`src/rtl/npc_branch_unit.sv`:
```
// ============================================================================
// npc_branch_unit
// ----------------------------------------------------------------------------
// Fetch-side next-PC selector. Owns the fetch PC register and picks the next
// fetch address from, in descending priority:
//     CP0 exception/interrupt entry, eret, stall (hold), jr/jalr, j/jal,
//     taken conditional branch, and sequential pc+4.
// It also tracks the MIPS branch delay slot so that CP0 can record BD for the
// instruction currently being fetched, and it requests an F/D flush on
// exception entry and eret (neither has a delay slot).
//
// Optional build macro:
//     PC_ALIGN_CHECK_EN - registers a fetch address-error flag alongside the
//                         PC (misaligned or outside [IMEM_LO, IMEM_HI]).
//                         When undefined, exc_adel_if is tied low and no
//                         range comparators are built.
//
// Ports:
//     clk           in   1   clock, rising edge
//     reset         in   1   asynchronous, active-low reset
//     stall         in   1   hazard unit: freeze PC and F/D register
//     d_branchop    in   3   D-stage branch type (0 = not a branch)
//     cmp_out       in   1   comparator result for the D-stage branch
//     d_br_target   in   32  branch target
//     d_jump        in   1   D-stage j/jal
//     d_jump_target in   32  jump target
//     d_jr          in   1   D-stage jr/jalr
//     d_jr_target   in   32  forwarded rs value
//     exc_req       in   1   CP0: exception/interrupt taken this cycle
//     eret          in   1   CP0: eret committing this cycle
//     epc           in   32  CP0 EPC
//     pc_f          out  32  current fetch PC
//     pc4_f         out  32  pc_f + 4 (modulo 2^32)
//     bd_f          out  1   instruction at pc_f is a delay slot
//     flush_fd      out  1   clear F/D register this edge (combinational)
//     redirect      out  1   control transfer accepted this cycle (comb.)
//     exc_adel_if   out  1   fetch address error (PC_ALIGN_CHECK_EN only)
// ============================================================================
module npc_branch_unit #(
    parameter logic [31:0] RESET_PC = 32'h0000_3000,
    parameter logic [31:0] EXC_VEC  = 32'h0000_4180,
    parameter logic [31:0] IMEM_LO  = 32'h0000_3000,
    parameter logic [31:0] IMEM_HI  = 32'h0000_6FFC
) (
    input  logic        clk,
    input  logic        reset,
    input  logic        stall,
    input  logic [2:0]  d_branchop,
    input  logic        cmp_out,
    input  logic [31:0] d_br_target,
    input  logic        d_jump,
    input  logic [31:0] d_jump_target,
    input  logic        d_jr,
    input  logic [31:0] d_jr_target,
    input  logic        exc_req,
    input  logic        eret,
    input  logic [31:0] epc,
    output logic [31:0] pc_f,
    output logic [31:0] pc4_f,
    output logic        bd_f,
    output logic        flush_fd,
    output logic        redirect,
    output logic        exc_adel_if
);

    typedef enum logic {
        SEQ  = 1'b0,
        SLOT = 1'b1
    } state_t;

    // ------------------------------------------------------------------------
    // State
    // ------------------------------------------------------------------------
    logic [31:0] pc_reg;
    logic [31:0] pc_next;
    state_t      state_reg;
    state_t      state_next;

    // ------------------------------------------------------------------------
    // Decode of the D-stage control-transfer request
    // ------------------------------------------------------------------------
    logic is_branch;     // conditional branch present in D
    logic br_taken;      // conditional branch resolved taken
    logic is_xfer;       // any branch/jump in D, taken or not: next is a slot
    logic xfer_taken;    // D-stage transfer actually changes the PC
    logic cp0_entry;     // exc_req or eret: overrides everything incl. stall

    assign is_branch  = (d_branchop != 3'd0);
    assign br_taken   = is_branch && cmp_out;
    assign is_xfer    = is_branch || d_jump || d_jr;
    assign xfer_taken = d_jr || d_jump || br_taken;
    assign cp0_entry  = exc_req || eret;

    // ------------------------------------------------------------------------
    // Next-PC selection
    // ------------------------------------------------------------------------
    always_comb begin
        pc_next = pc_reg + 32'd4;
        if (exc_req) begin
            pc_next = EXC_VEC;
        end else if (eret) begin
            pc_next = epc;
        end else if (stall) begin
            pc_next = pc_reg;
        end else if (d_jr) begin
            pc_next = d_jr_target;
        end else if (d_jump) begin
            pc_next = d_jump_target;
        end else if (br_taken) begin
            pc_next = d_br_target;
        end
    end

    // ------------------------------------------------------------------------
    // Delay-slot tracking. Any branch/jump in D makes the following fetch a
    // delay slot, whether or not the transfer is taken. A branch sitting in a
    // delay slot keeps us in SLOT and its transfer is still honoured.
    // ------------------------------------------------------------------------
    always_comb begin
        state_next = state_reg;
        if (cp0_entry) begin
            state_next = SEQ;
        end else if (!stall) begin
            state_next = is_xfer ? SLOT : SEQ;
        end
    end

`ifdef PC_ALIGN_CHECK_EN
    // ------------------------------------------------------------------------
    // Fetch address-error check on the PC about to be loaded. The PC is still
    // presented; CP0 decides what to do with the flag.
    // ------------------------------------------------------------------------
    logic adel_reg;
    logic adel_next;

    always_comb begin
        adel_next = (pc_next[1:0] != 2'b00) ||
                    (pc_next < IMEM_LO)     ||
                    (pc_next > IMEM_HI);
    end

    always_ff @(posedge clk or negedge reset) begin
        if (!reset) begin
            adel_reg <= 1'b0;
        end else if (cp0_entry) begin
            adel_reg <= 1'b0;
        end else if (!stall) begin
            adel_reg <= adel_next;
        end
    end

    assign exc_adel_if = adel_reg;
`else
    // Bounds only matter for the optional check; fold them away here.
    logic unused_imem_bounds;
    assign unused_imem_bounds = ^{IMEM_LO, IMEM_HI};
    assign exc_adel_if        = 1'b0;
`endif

    // ------------------------------------------------------------------------
    // PC register and FSM
    // ------------------------------------------------------------------------
    always_ff @(posedge clk or negedge reset) begin
        if (!reset) begin
            pc_reg    <= RESET_PC;
            state_reg <= SEQ;
        end else begin
            pc_reg    <= pc_next;
            state_reg <= state_next;
        end
    end

    // ------------------------------------------------------------------------
    // Outputs. flush/redirect are gated by reset so that a transfer pending at
    // the moment reset asserts is dropped immediately.
    // ------------------------------------------------------------------------
    assign pc_f     = pc_reg;
    assign pc4_f    = pc_reg + 32'd4;
    assign bd_f     = (state_reg == SLOT);
    assign flush_fd = reset && cp0_entry;
    assign redirect = reset && !cp0_entry && !stall && xfer_taken;

endmodule

```
`config.mk`:
```
export PLATFORM = ihp-sg13g2
export DESIGN_NAME = npc_branch_unit
export DESIGN_NICKNAME = d
export VERILOG_FILES = /design/src/rtl/npc_branch_unit.sv
export SDC_FILE = /design/constraint.sdc
export NUM_CORES = 1
export LEC_CHECK = 0
export ABC_AREA = 1
export ABC_CLOCK_PERIOD_IN_PS = 2450
export BUFFER_PORTS_ARGS = -buffer_cell sg13g2_buf_1
export CORE_MARGIN = 20
export CORE_UTILIZATION = 42
export CTS_CLUSTER_SIZE = 7
export DETAILED_ROUTE_END_ITERATION = 10
export PLACE_DENSITY = 0.77
export REMOVE_ABC_BUFFERS = 1
export SLEW_MARGIN = 20
export SYNTH_ARGS = -nofsm -noshare
export SYNTH_HDL_FRONTEND = slang
export SYNTH_SLANG_ARGS = --single-unit
```
`constraint.sdc`:
```
create_clock -name clk -period 2.45 [get_ports clk]
set_input_delay 0.1225 -clock clk [delete_from_list [all_inputs] [get_ports clk]]
set_output_delay 0.1225 -clock clk [all_outputs]
set_load 0.01 [all_outputs]
```
==> impl_metrics.env, run 1 <==
export IMPL_status="finished, final reports clean"
export IMPL_slew_headroom=0.857
export IMPL_yosysTopAreaCellShare=0.304
export IMPL_final_cells=725
export IMPL_r2r_start="pc_f[2]$_DFFE_PN0P_"
export IMPL_clk_pin_slew_worst_paths_ps=40
export IMPL_dp_hpwl_um=16300
export IMPL_reg2regPathDepth=20
export IMPL_finalSetupViolations=0
export IMPL_rows=29
export IMPL_ir_worst_vdd_uv=4430
export IMPL_worst_r2r_setup_slack_ps=40
export IMPL_cp_end_kind="primary output"
export IMPL_grt_pass1_wl_um=29300
export IMPL_cts_sinks=33
export IMPL_drc=0
export IMPL_clock_skew_ps=5.31
export IMPL_timing_fmax_mhz=411
export IMPL_finalPower_mw=1.47
export IMPL_hold_end="pc_f[15]$_DFFE_PN0P_"
export IMPL_cp_max_fo=3
export IMPL_vias=4121
export IMPL_totalWireLength_um=19700
export IMPL_dp_slack_ps=-130
export IMPL_grt_overflow_total=0
export IMPL_wl_per_cell_um=27.2
export IMPL_yosys_warnings=1
export IMPL_grt_pass1_vias=4091
export IMPL_numCtsBuffers=9
export IMPL_avgSynthCellArea_um2=11.8
export IMPL_drv_slew=0
export IMPL_antenna_diode_count=0
export IMPL_startpoint_type="flop"
export IMPL_power_per_cell_area_mw_per_mm2=198
export IMPL_viasPerCell=5.68
export IMPL_synth_cell_types=29
export IMPL_critPathKind="reg -> out"
export IMPL_required_ps=2330
export IMPL_min_period_ps=2430
export IMPL_fin_setup_tns_ps=0
export IMPL_hp_class="in -> reg"
export IMPL_synth_cells=449
export IMPL_ys_flop_type="dfrbpq_1"
export IMPL_arrival_ps=2310
export IMPL_syn_area_mm2=0.00532
export IMPL_grt_max_degree=9
export IMPL_antenna_found_initial=0
export IMPL_ys_ff_latch=33
export IMPL_tightest_slew_ps=360
export IMPL_root_buffer="buf_4"
export IMPL_final_nets=859
export IMPL_synth_most_common_cell="o21ai_1"
export IMPL_taps=0
export IMPL_grt_use_total=0.112
export IMPL_htree_levels=3
export IMPL_maxCapViolations=0
export IMPL_dp_cells=674
export IMPL_fin_hold_ws_ps=103
export IMPL_cp_startpoint="pc_f[2]$_DFFE_PN0P_"
export IMPL_die_area_mm2=0.0233
export IMPL_layout_drive_gt1_share=0.0676
export IMPL_portBuffers=205
export IMPL_clockBufferDepth=2
export IMPL_drt_initial_drc_count=296
export IMPL_fp_dieW_um=153
export IMPL_die_h_um=153
export IMPL_synth_seq_area_share=0.304
export IMPL_drv_fanout=0
export IMPL_io_pins=207
export IMPL_initial_core_util=0.432
export IMPL_place_congestion=0.639
export IMPL_rsz0062_at_grt="yes"
export IMPL_fp_coreArea_mm2=0.0123
export IMPL_dr_pass1_iters=5
export IMPL_synth_area_leader_cell="dfrbpq_1"
export IMPL_min_from="epc[15]"
export IMPL_ant_nets=0
export IMPL_yosys_top_cells_count="o21ai_1 (69), a21oi_1 (64), inv_1 (60)"
export IMPL_fin_crit_sh=0.993
export IMPL_cts_tree="built"
export IMPL_area_growth_pct=39.5
export IMPL_leakage_nw=335
export IMPL_r2r_end="pc_f[30]$_DFFE_PN0P_"
export IMPL_hold_viol=0
export IMPL_clkLatencyLatePin_ps=230
export IMPL_hold_depth=3
export IMPL_fin_ws_ps=17.6
export IMPL_synth_top_cells_by_area="dfrbpq_1 (30%), o21ai_1 (12%), a21oi_1 (11%), inv_1 (6.1%), nor2_1 (5.6%)"
-- worst max path at each step --
stage	depth (start not counted)	end
floorplan	17	pc_f[30]$_DFFE_PN0P_
global placement	17	pc_f[31]$_DFFE_PN0P_
detailed placement	16	pc_f[27]$_DFFE_PN0P_
CTS	18	pc4_f[20]
global route	17	pc4_f[30]
finish	16	pc4_f[30]
-- worst max-delay path, cell delays in order, from the launching register on --
cell and delay, ps:
dfrbpq_2 200, nand2_2 70, nor3_2 140, nand4_1 180, nor3_2 150, nand4_1 110
buf_2 110, nor3_2 80, nand4_1 170, nor3_2 120, nand4_1 170, nor3_2 130
buf_1 110, nand2_2 70, o21ai_1 120, nand2_2 70, buf_2 100
-- through the flow --
step / util / instance area, µm²
floorplan: - / 5070
global placement: 0.562 / 6920
detailed placement: 0.562 / 6920
CTS: 0.597 / 7360
global route: 0.602 / 7420
finish: 0.602 / 7420
-- layout by cell type (no fill, tap or decap), types with 6 or more instances in the layout --
cell type / count
buf_1: 276
buf_4: 9
o21ai_1: 69
buf_2: 13
nand4_1: 8
inv_1: 66
nand3_1: 10
nand2b_1: 17
a221oi_1: 6
xnor2_1: 18
nor2_1: 38
nand2_2: 7
a22oi_1: 27
nand2_1: 29
dfrbpq_1: 31
a21oi_1: 61
-- cells by family (layout without fill, tap and decap cells) --
kind of cell | count (synthesis) | count (layout) | share of synthesized area
xor+xnor | 19 | 19 | 0.0519
mux | 2 | 2 | 0.00682
simple gates | 132 | 132 | 0.214
flops | 33 | 33 | 0.304
compound gates | 171 | 171 | 0.310
other cells | 1 | 1 | 0.00136
buf+inv | 91 | 367 | 0.111
-- metal layers --
| layer | up-vias | GRT usage | routed length, µm |
|---|---|---|---|
| Metal2 | 1853 | 0.266 | 9300 |
| Metal3 | 167 | 0.191 | 9520 |
| Metal5 | - | 0 | 21 |
| Metal1 | 2096 | - | - |
| Metal4 | 5 | 0 | 893 |
-- flip-flops by register name, indices dropped and copies added (netlist names) --
name / cells
bd_f: 1
pc_f: 32
-- layout make-up --
class	instances	area, µm²
Clock buffer	9	131
Clock inverter	7	38.1
Timing Repair Buffer	289	2120
Multi-Input combinational cell	324	3150
Tie cell	1	7.26
Inverter	62	350
Fill cell	725	4900
Sequential cell	33	1620
-- power by group --
| part | switching, mW | total [mW] | internal, mW |
|---|---|---|---|
| combinational | 0.229 | 0.377 | 0.148 |
| sequential | 0.0290 | 0.807 | 0.778 |
| clock | 0.139 | 0.282 | 0.143 |
-- timing repair --
action                                  in CTS  in global routing
endpoints found under the setup margin      11                 33
setup buffers                               36                 11
hold buffers                                 0                  0
pin swaps                                    4                 11
gates resized for setup                      4                 23
Note: power is estimated with default switching activity, not from simulation.
==> run 2: changes to the inputs <==
--- a/config.mk
+++ b/config.mk
@@ -6,7 +6,7 @@
 export NUM_CORES = 1
 export LEC_CHECK = 0
 export ABC_AREA = 1
-export ABC_CLOCK_PERIOD_IN_PS = 2450
+export ABC_CLOCK_PERIOD_IN_PS = 2200
 export BUFFER_PORTS_ARGS = -buffer_cell sg13g2_buf_1
 export CORE_MARGIN = 20
 export CORE_UTILIZATION = 42
==> constraint.sdc (replaced) <==
create_clock -name clk -period 2.2 [get_ports clk]
set_input_delay 0.11 -clock clk [delete_from_list [all_inputs] [get_ports clk]]
set_output_delay 0.11 -clock clk [all_outputs]
set_load 0.01 [all_outputs]
==> impl_metrics.env, run 2 (synthesis gave the netlist of run 1 again) <==
export IMPL_clock_skew_ps=2.87
export IMPL_hold_viol=0
export IMPL_fin_crit_sh=1.07
export IMPL_cts_sinks=33
export IMPL_hp_class="in -> reg"
export IMPL_grt_use_total=0.112
export IMPL_cts_tree="built"
export IMPL_required_ps=2090
export IMPL_wl_per_cell_um=27.9
export IMPL_timing_fmax_mhz=424
export IMPL_antenna_found_initial=0
export IMPL_dp_hpwl_um=16600
export IMPL_die_h_um=153
export IMPL_arrival_ps=2250
export IMPL_rows=29
export IMPL_power_per_cell_area_mw_per_mm2=223
export IMPL_fin_hold_ws_ps=88.6
export IMPL_comb_power_share=0.258
export IMPL_final_cells=715
export IMPL_grt_pass1_vias=4161
export IMPL_drv_fanout=0
export IMPL_pwr_share_clk=0.194
export IMPL_tightest_slew_ps=339
export IMPL_p_sw_frac=0.274
export IMPL_metal4_length_um=867
export IMPL_die_area_mm2=0.0233
export IMPL_layout_drive_gt1_share=0.0685
export IMPL_rsz0062_at_grt="yes"
export IMPL_io_pins=207
export IMPL_wl_metal2_um=9630
export IMPL_portBuffers=205
export IMPL_min_period_ps=2360
export IMPL_startpoint_type="flop"
export IMPL_drt_initial_drc_count=310
export IMPL_finalPower_mw=1.64
export IMPL_dp_cells=679
export IMPL_clkLatencyLatePin_ps=220
export IMPL_pwr_share_seq=0.548
export IMPL_critPathKind="reg -> out"
export IMPL_cp_max_fo=5
export IMPL_initial_core_util=0.432
export IMPL_finalSetupViolations=13
export IMPL_clockBufferDepth=2
export IMPL_final_common_cell="buf_1"
export IMPL_status="finished, violations left"
export IMPL_ir_worst_vdd_uv=2310
export IMPL_dr_pass1_iters=4
export IMPL_area_growth_pct=38.8
export IMPL_p_int_mw=1.19
export IMPL_holdBufCountCts=0
export IMPL_cp_end_kind="primary output"
export IMPL_grt_max_degree=9
export IMPL_drc=0
export IMPL_slew_headroom=0.865
export IMPL_wl_metal3_um=9450
export IMPL_grt_overflow_total=0
export IMPL_drv_slew=0
export IMPL_final_nets=849
export IMPL_root_buffer="buf_4"
export IMPL_place_congestion=0.637
export IMPL_mostFrequentLayoutCells="buf_1 (266), o21ai_1 (69), inv_1 (64)"
export IMPL_viasPerCell=5.82
export IMPL_ant_nets=0
export IMPL_htree_levels=3
export IMPL_fp_dieW_um=153
export IMPL_violations="negative setup slack"
export IMPL_fp_coreArea_mm2=0.0123
export IMPL_antenna_diode_count=0
export IMPL_p_switching_mw=0.450
export IMPL_fin_ws_ps=-157
export IMPL_totalWireLength_um=19900
export IMPL_clk_pin_slew_worst_paths_ps=40
export IMPL_leakage_nw=334
export IMPL_taps=0
export IMPL_vias=4160
export IMPL_largest_reg_flops=32
export IMPL_numCtsBuffers=9
export IMPL_topRoutingLayerUsed="Metal4"
export IMPL_grt_pass1_wl_um=29300
export IMPL_maxCapViolations=0
-- run 2: changes by cell type in the layout (fill, tap and decap cells not counted), moves of 2 or more --
| cell | delta |
|---|---|
| buf_8 | +2 |
| buf_2 | -2 |
| nor2b_2 | -2 |
| inv_1 | -2 |
| buf_1 | -10 |
| nor2b_1 | +2 |
-- run 2: worst paths after layout --
check	from	end	slack, ps	depth (start not counted)
max	pc_f[3]$_DFFE_PN0P_	pc4_f[27]	-160	15
min	epc[27]	pc_f[27]$_DFFE_PN0P_	90	3
max reg2reg	pc_f[3]$_DFFE_PN0P_	pc_f[28]$_DFFE_PN0P_	-130	19
min reg2reg	pc_f[1]$_DFFE_PN0P_	pc_f[1]$_DFFE_PN0P_	320	2
max in group asynchronous	reset	pc_f[20]$_DFFE_PN0P_	1380	3
min in group asynchronous	reset	pc_f[12]$_DFFE_PN1P_	210	1
-- run 2: repair_timing --
item,CTS,global route
setup buffers,22,6
pin swaps,3,5
resized for setup,15,16
hold endpoints to repair,0,0
setup endpoints to repair,12,28
-- run 2: worst max-delay path: stages (launching register included) --
cell and delay, ps:
dfrbpq_2 200, nand2_2 60, nor3_2 90, nand4_1 180
nor3_2 130, nand4_1 150, nor3_2 110, nand4_1 110
buf_2 110, nor3_2 80, nand4_1 190, nor3_2 160
buf_2 140, buf_1 80, xnor2_1 100, buf_2 120
-- run 2: cell type report --
type / instances / area (µm²)
Clock buffer: 9 / 131
Timing Repair Buffer: 279 / 2080
Clock inverter: 7 / 38.1
Multi-Input combinational cell: 324 / 3140
Fill cell: 745 / 4930
Inverter: 62 / 365
Tie cell: 1 / 7.26
Sequential cell: 33 / 1620
-- run 2: power groups by stage --
stage	combinational (mW)	sequential (mW)	clock, mW
2_1_floorplan	0.182	0.914	0
3_3_place_gp	0.392	0.903	0
3_5_place_dp	0.404	0.906	0
4_1_cts	0.413	0.899	0.326
5_1_grt	0.467	0.904	0.356
6_report	0.423	0.901	0.319
-- run 2: per-stage QoR --
step / setup slack, ps / util / TNS (ps) / cell area [µm²]
floorplan: -382 / - / -2990 / 5070
global placement: 45.1 / 0.565 / 0 / 6960
detailed placement: -81.3 / 0.565 / -363 / 6960
CTS: -105 / 0.594 / -533 / 7320
global route: -312 / 0.599 / -3640 / 7380
finish: -157 / 0.599 / -1200 / 7380
-- run 2: per-layer routing --
layer   global-route usage  up-vias
Metal1                   -     2073
Metal2               0.270     1915
Metal3               0.185      172
Metal4             0.00489        0
Metal5                   0        -
==> run 3: changes to the inputs <==
==> constraint.sdc (replaced) <==
create_clock -name clk -period 2.2 [get_ports clk]
set_input_delay 0.11 -clock clk [delete_from_list [all_inputs] [get_ports clk]]
set_output_delay 0.11 -clock clk [all_outputs]
set_load 0.02 [all_outputs]
==> impl_metrics.env, run 3 (synthesis gave the netlist of run 1 again) <==
export IMPL_cp_end_kind="flop"
export IMPL_cts_tree="built"
export IMPL_holdBufCountCts=0
export IMPL_vias=4144
export IMPL_drt_initial_drc_count=255
export IMPL_path_cells="nand2_2 -> nor3_2 -> nand4_1 -> nor3_2 -> nand4_1 -> nor3_2 -> nand4_1 -> buf_2 -> nor3_2 -> nand4_1 -> nor3_2 -> buf_2 -> nand2_2 -> buf_1 -> xnor2_1 -> buf_1 -> nor2_2 -> o21ai_1 -> nand2_1 -> a21oi_2"
export IMPL_min_from="epc[27]"
export IMPL_cp_max_fo=3
export IMPL_drv_slew=0
export IMPL_drv_fanout=0
export IMPL_antenna_diode_count=0
export IMPL_tightest_slew_ps=326
export IMPL_status="finished, violations left"
export IMPL_wl_per_cell_um=27.5
export IMPL_leakage_nw=337
export IMPL_placed_area_mm2=0.00695
export IMPL_worst_path_largest_cell_delay_ps=200
export IMPL_totalWireLength_um=19600
export IMPL_rows=29
export IMPL_initial_core_util=0.432
export IMPL_rsz0062_at_grt="yes"
export IMPL_worst_r2r_setup_slack_ps=-130
export IMPL_ir_worst_vdd_uv=3120
export IMPL_critical_path_slowest_cell="dfrbpq_1"
export IMPL_grt_max_degree=9
export IMPL_min_period_ps=2330
export IMPL_mostFrequentLayoutCells="buf_1 (260), o21ai_1 (69), inv_1 (65)"
export IMPL_multi_input_area_mm2=0.00315
export IMPL_critPathKind="reg -> reg"
export IMPL_final_nets=848
export IMPL_comb_power_share=0.278
export IMPL_dr_pass1_iters=5
export IMPL_path_buf_inv=4
export IMPL_power_per_cell_area_mw_per_mm2=229
export IMPL_clk_pin_slew_worst_paths_ps=40
export IMPL_regArea_mm2=0.00162
export IMPL_hp_class="in -> reg"
export IMPL_slew_headroom=0.870
export IMPL_fp_coreArea_mm2=0.0123
export IMPL_final_cell_area_mm2=0.00738
export IMPL_hold_viol=0
export IMPL_clockBufferDepth=2
export IMPL_fin_ws_ps=-131
export IMPL_antenna_found_initial=0
export IMPL_fill_cells=738
export IMPL_p_switching_mw=0.490
export IMPL_metal4_length_um=1010
export IMPL_viasPerCell=5.80
export IMPL_maxCapViolations=0
export IMPL_clkLatencyLatePin_ps=230
export IMPL_io_pins=207
export IMPL_htree_levels=3
export IMPL_layout_drive_gt1_share=0.0770
export IMPL_grt_pass1_wl_um=29400
export IMPL_die_area_mm2=0.0233
export IMPL_p_sw_frac=0.290
export IMPL_topRoutingLayerUsed="Metal5"
export IMPL_reg2regPathDepth=20
export IMPL_largest_reg_flops=32
export IMPL_grt_overflow_total=0
export IMPL_violations="negative setup slack"
export IMPL_pwr_share_seq=0.533
export IMPL_timing_fmax_mhz=429
export IMPL_startpoint_type="flop"
export IMPL_pwr_share_clk=0.189
export IMPL_p_int_mw=1.20
export IMPL_worst_path_most_repeated_cell="nor3_2"
export IMPL_cts_sinks=33
export IMPL_r2r_end="pc_f[28]$_DFFE_PN0P_"
export IMPL_portBuffers=205
export IMPL_dp_slack_ps=-69.9
export IMPL_wl_metal2_um=9070
export IMPL_final_common_cell="buf_1"
export IMPL_fin_crit_sh=1.06
export IMPL_drc=0
export IMPL_taps=0
export IMPL_cp_startpoint="pc_f[2]$_DFFE_PN0P_"
export IMPL_arrival_ps=2440
export IMPL_critPathCapture="pc_f[28]$_DFFE_PN0P_"
export IMPL_dp_hpwl_um=16300
export IMPL_critPathTopFamily="simple AND/OR/NAND/NOR gates"
export IMPL_root_buffer="buf_4"
export IMPL_wl_metal3_um=9530
export IMPL_path_depth=20
export IMPL_numCtsBuffers=9
export IMPL_fin_util=0.599
export IMPL_finalSetupViolations=8
export IMPL_clock_skew_ps=8.71
export IMPL_grt_use_total=0.112
export IMPL_area_growth_pct=38.8
export IMPL_place_congestion=0.634
export IMPL_ant_nets=0
export IMPL_grt_pass1_vias=4164
export IMPL_required_ps=2310
export IMPL_die_h_um=153
export IMPL_r2r_start="pc_f[2]$_DFFE_PN0P_"
export IMPL_fp_dieW_um=153
-- run 3: per-stage QoR --
step / hold WS, ps / setup TNS (ps) / power (mW) / std cells
3_5_place_dp: 298 / -216 / 1.35 / 678
6_report: 86.8 / -611 / 1.69 / 714
3_3_place_gp: 295 / 0 / 1.34 / 678
4_1_cts: 76.7 / -1670 / 1.68 / 717
5_1_grt: 81.4 / -3880 / 1.77 / 714
2_1_floorplan: 207 / -4460 / 1.14 / 420
-- run 3: how the worst min path moves through the flow --
stage                           endpoint  slack [ps]  cells past startpoint
detailed placement      bd_f$_DFFE_PN0P_         300                      2
global placement        bd_f$_DFFE_PN0P_         300                      2
floorplan               bd_f$_DFFE_PN0P_         210                      0
global route         pc_f[9]$_DFFE_PN0P_          80                      3
finish              pc_f[27]$_DFFE_PN0P_          90                      3
CTS                  pc_f[9]$_DFFE_PN0P_          80                      3
-- run 3: repair_timing --
item / in CTS / in global routing
pin swaps: 11 / 11
resized for setup: 17 / 18
setup buffers: 24 / 4
setup endpoints to repair: 14 / 31
-- run 3: power by group through the flow --
stage               logic, mW  clock network (mW)  registers [mW]
CTS                     0.456               0.323           0.897
finish                  0.470               0.318           0.900
global placement        0.435                   0           0.903
global route            0.513               0.355           0.903
floorplan               0.203                   0           0.934
detailed placement      0.444                   0           0.905
-- run 3: cell type report --
class / instances / share of cell area
Clock buffer: 9 / 0.0177
Clock inverter: 7 / 0.00516
Inverter: 62 / 0.0477
Multi-Input combinational cell: 324 / 0.427
Sequential cell: 33 / 0.220
Tie cell: 1 / 0.000983
Timing Repair Buffer: 278 / 0.282
-- run 3: routing by layer --
layer,vias up,global-route usage
Metal1,2076,-
Metal2,1875,0.264
Metal3,191,0.190
Metal4,2,0.00117
Metal5,-,0
-- run 3: tightest hold or removal path, cell delays in order --
cell and delay, ps:
buf_1 50, a21oi_1 60, a22oi_1 60
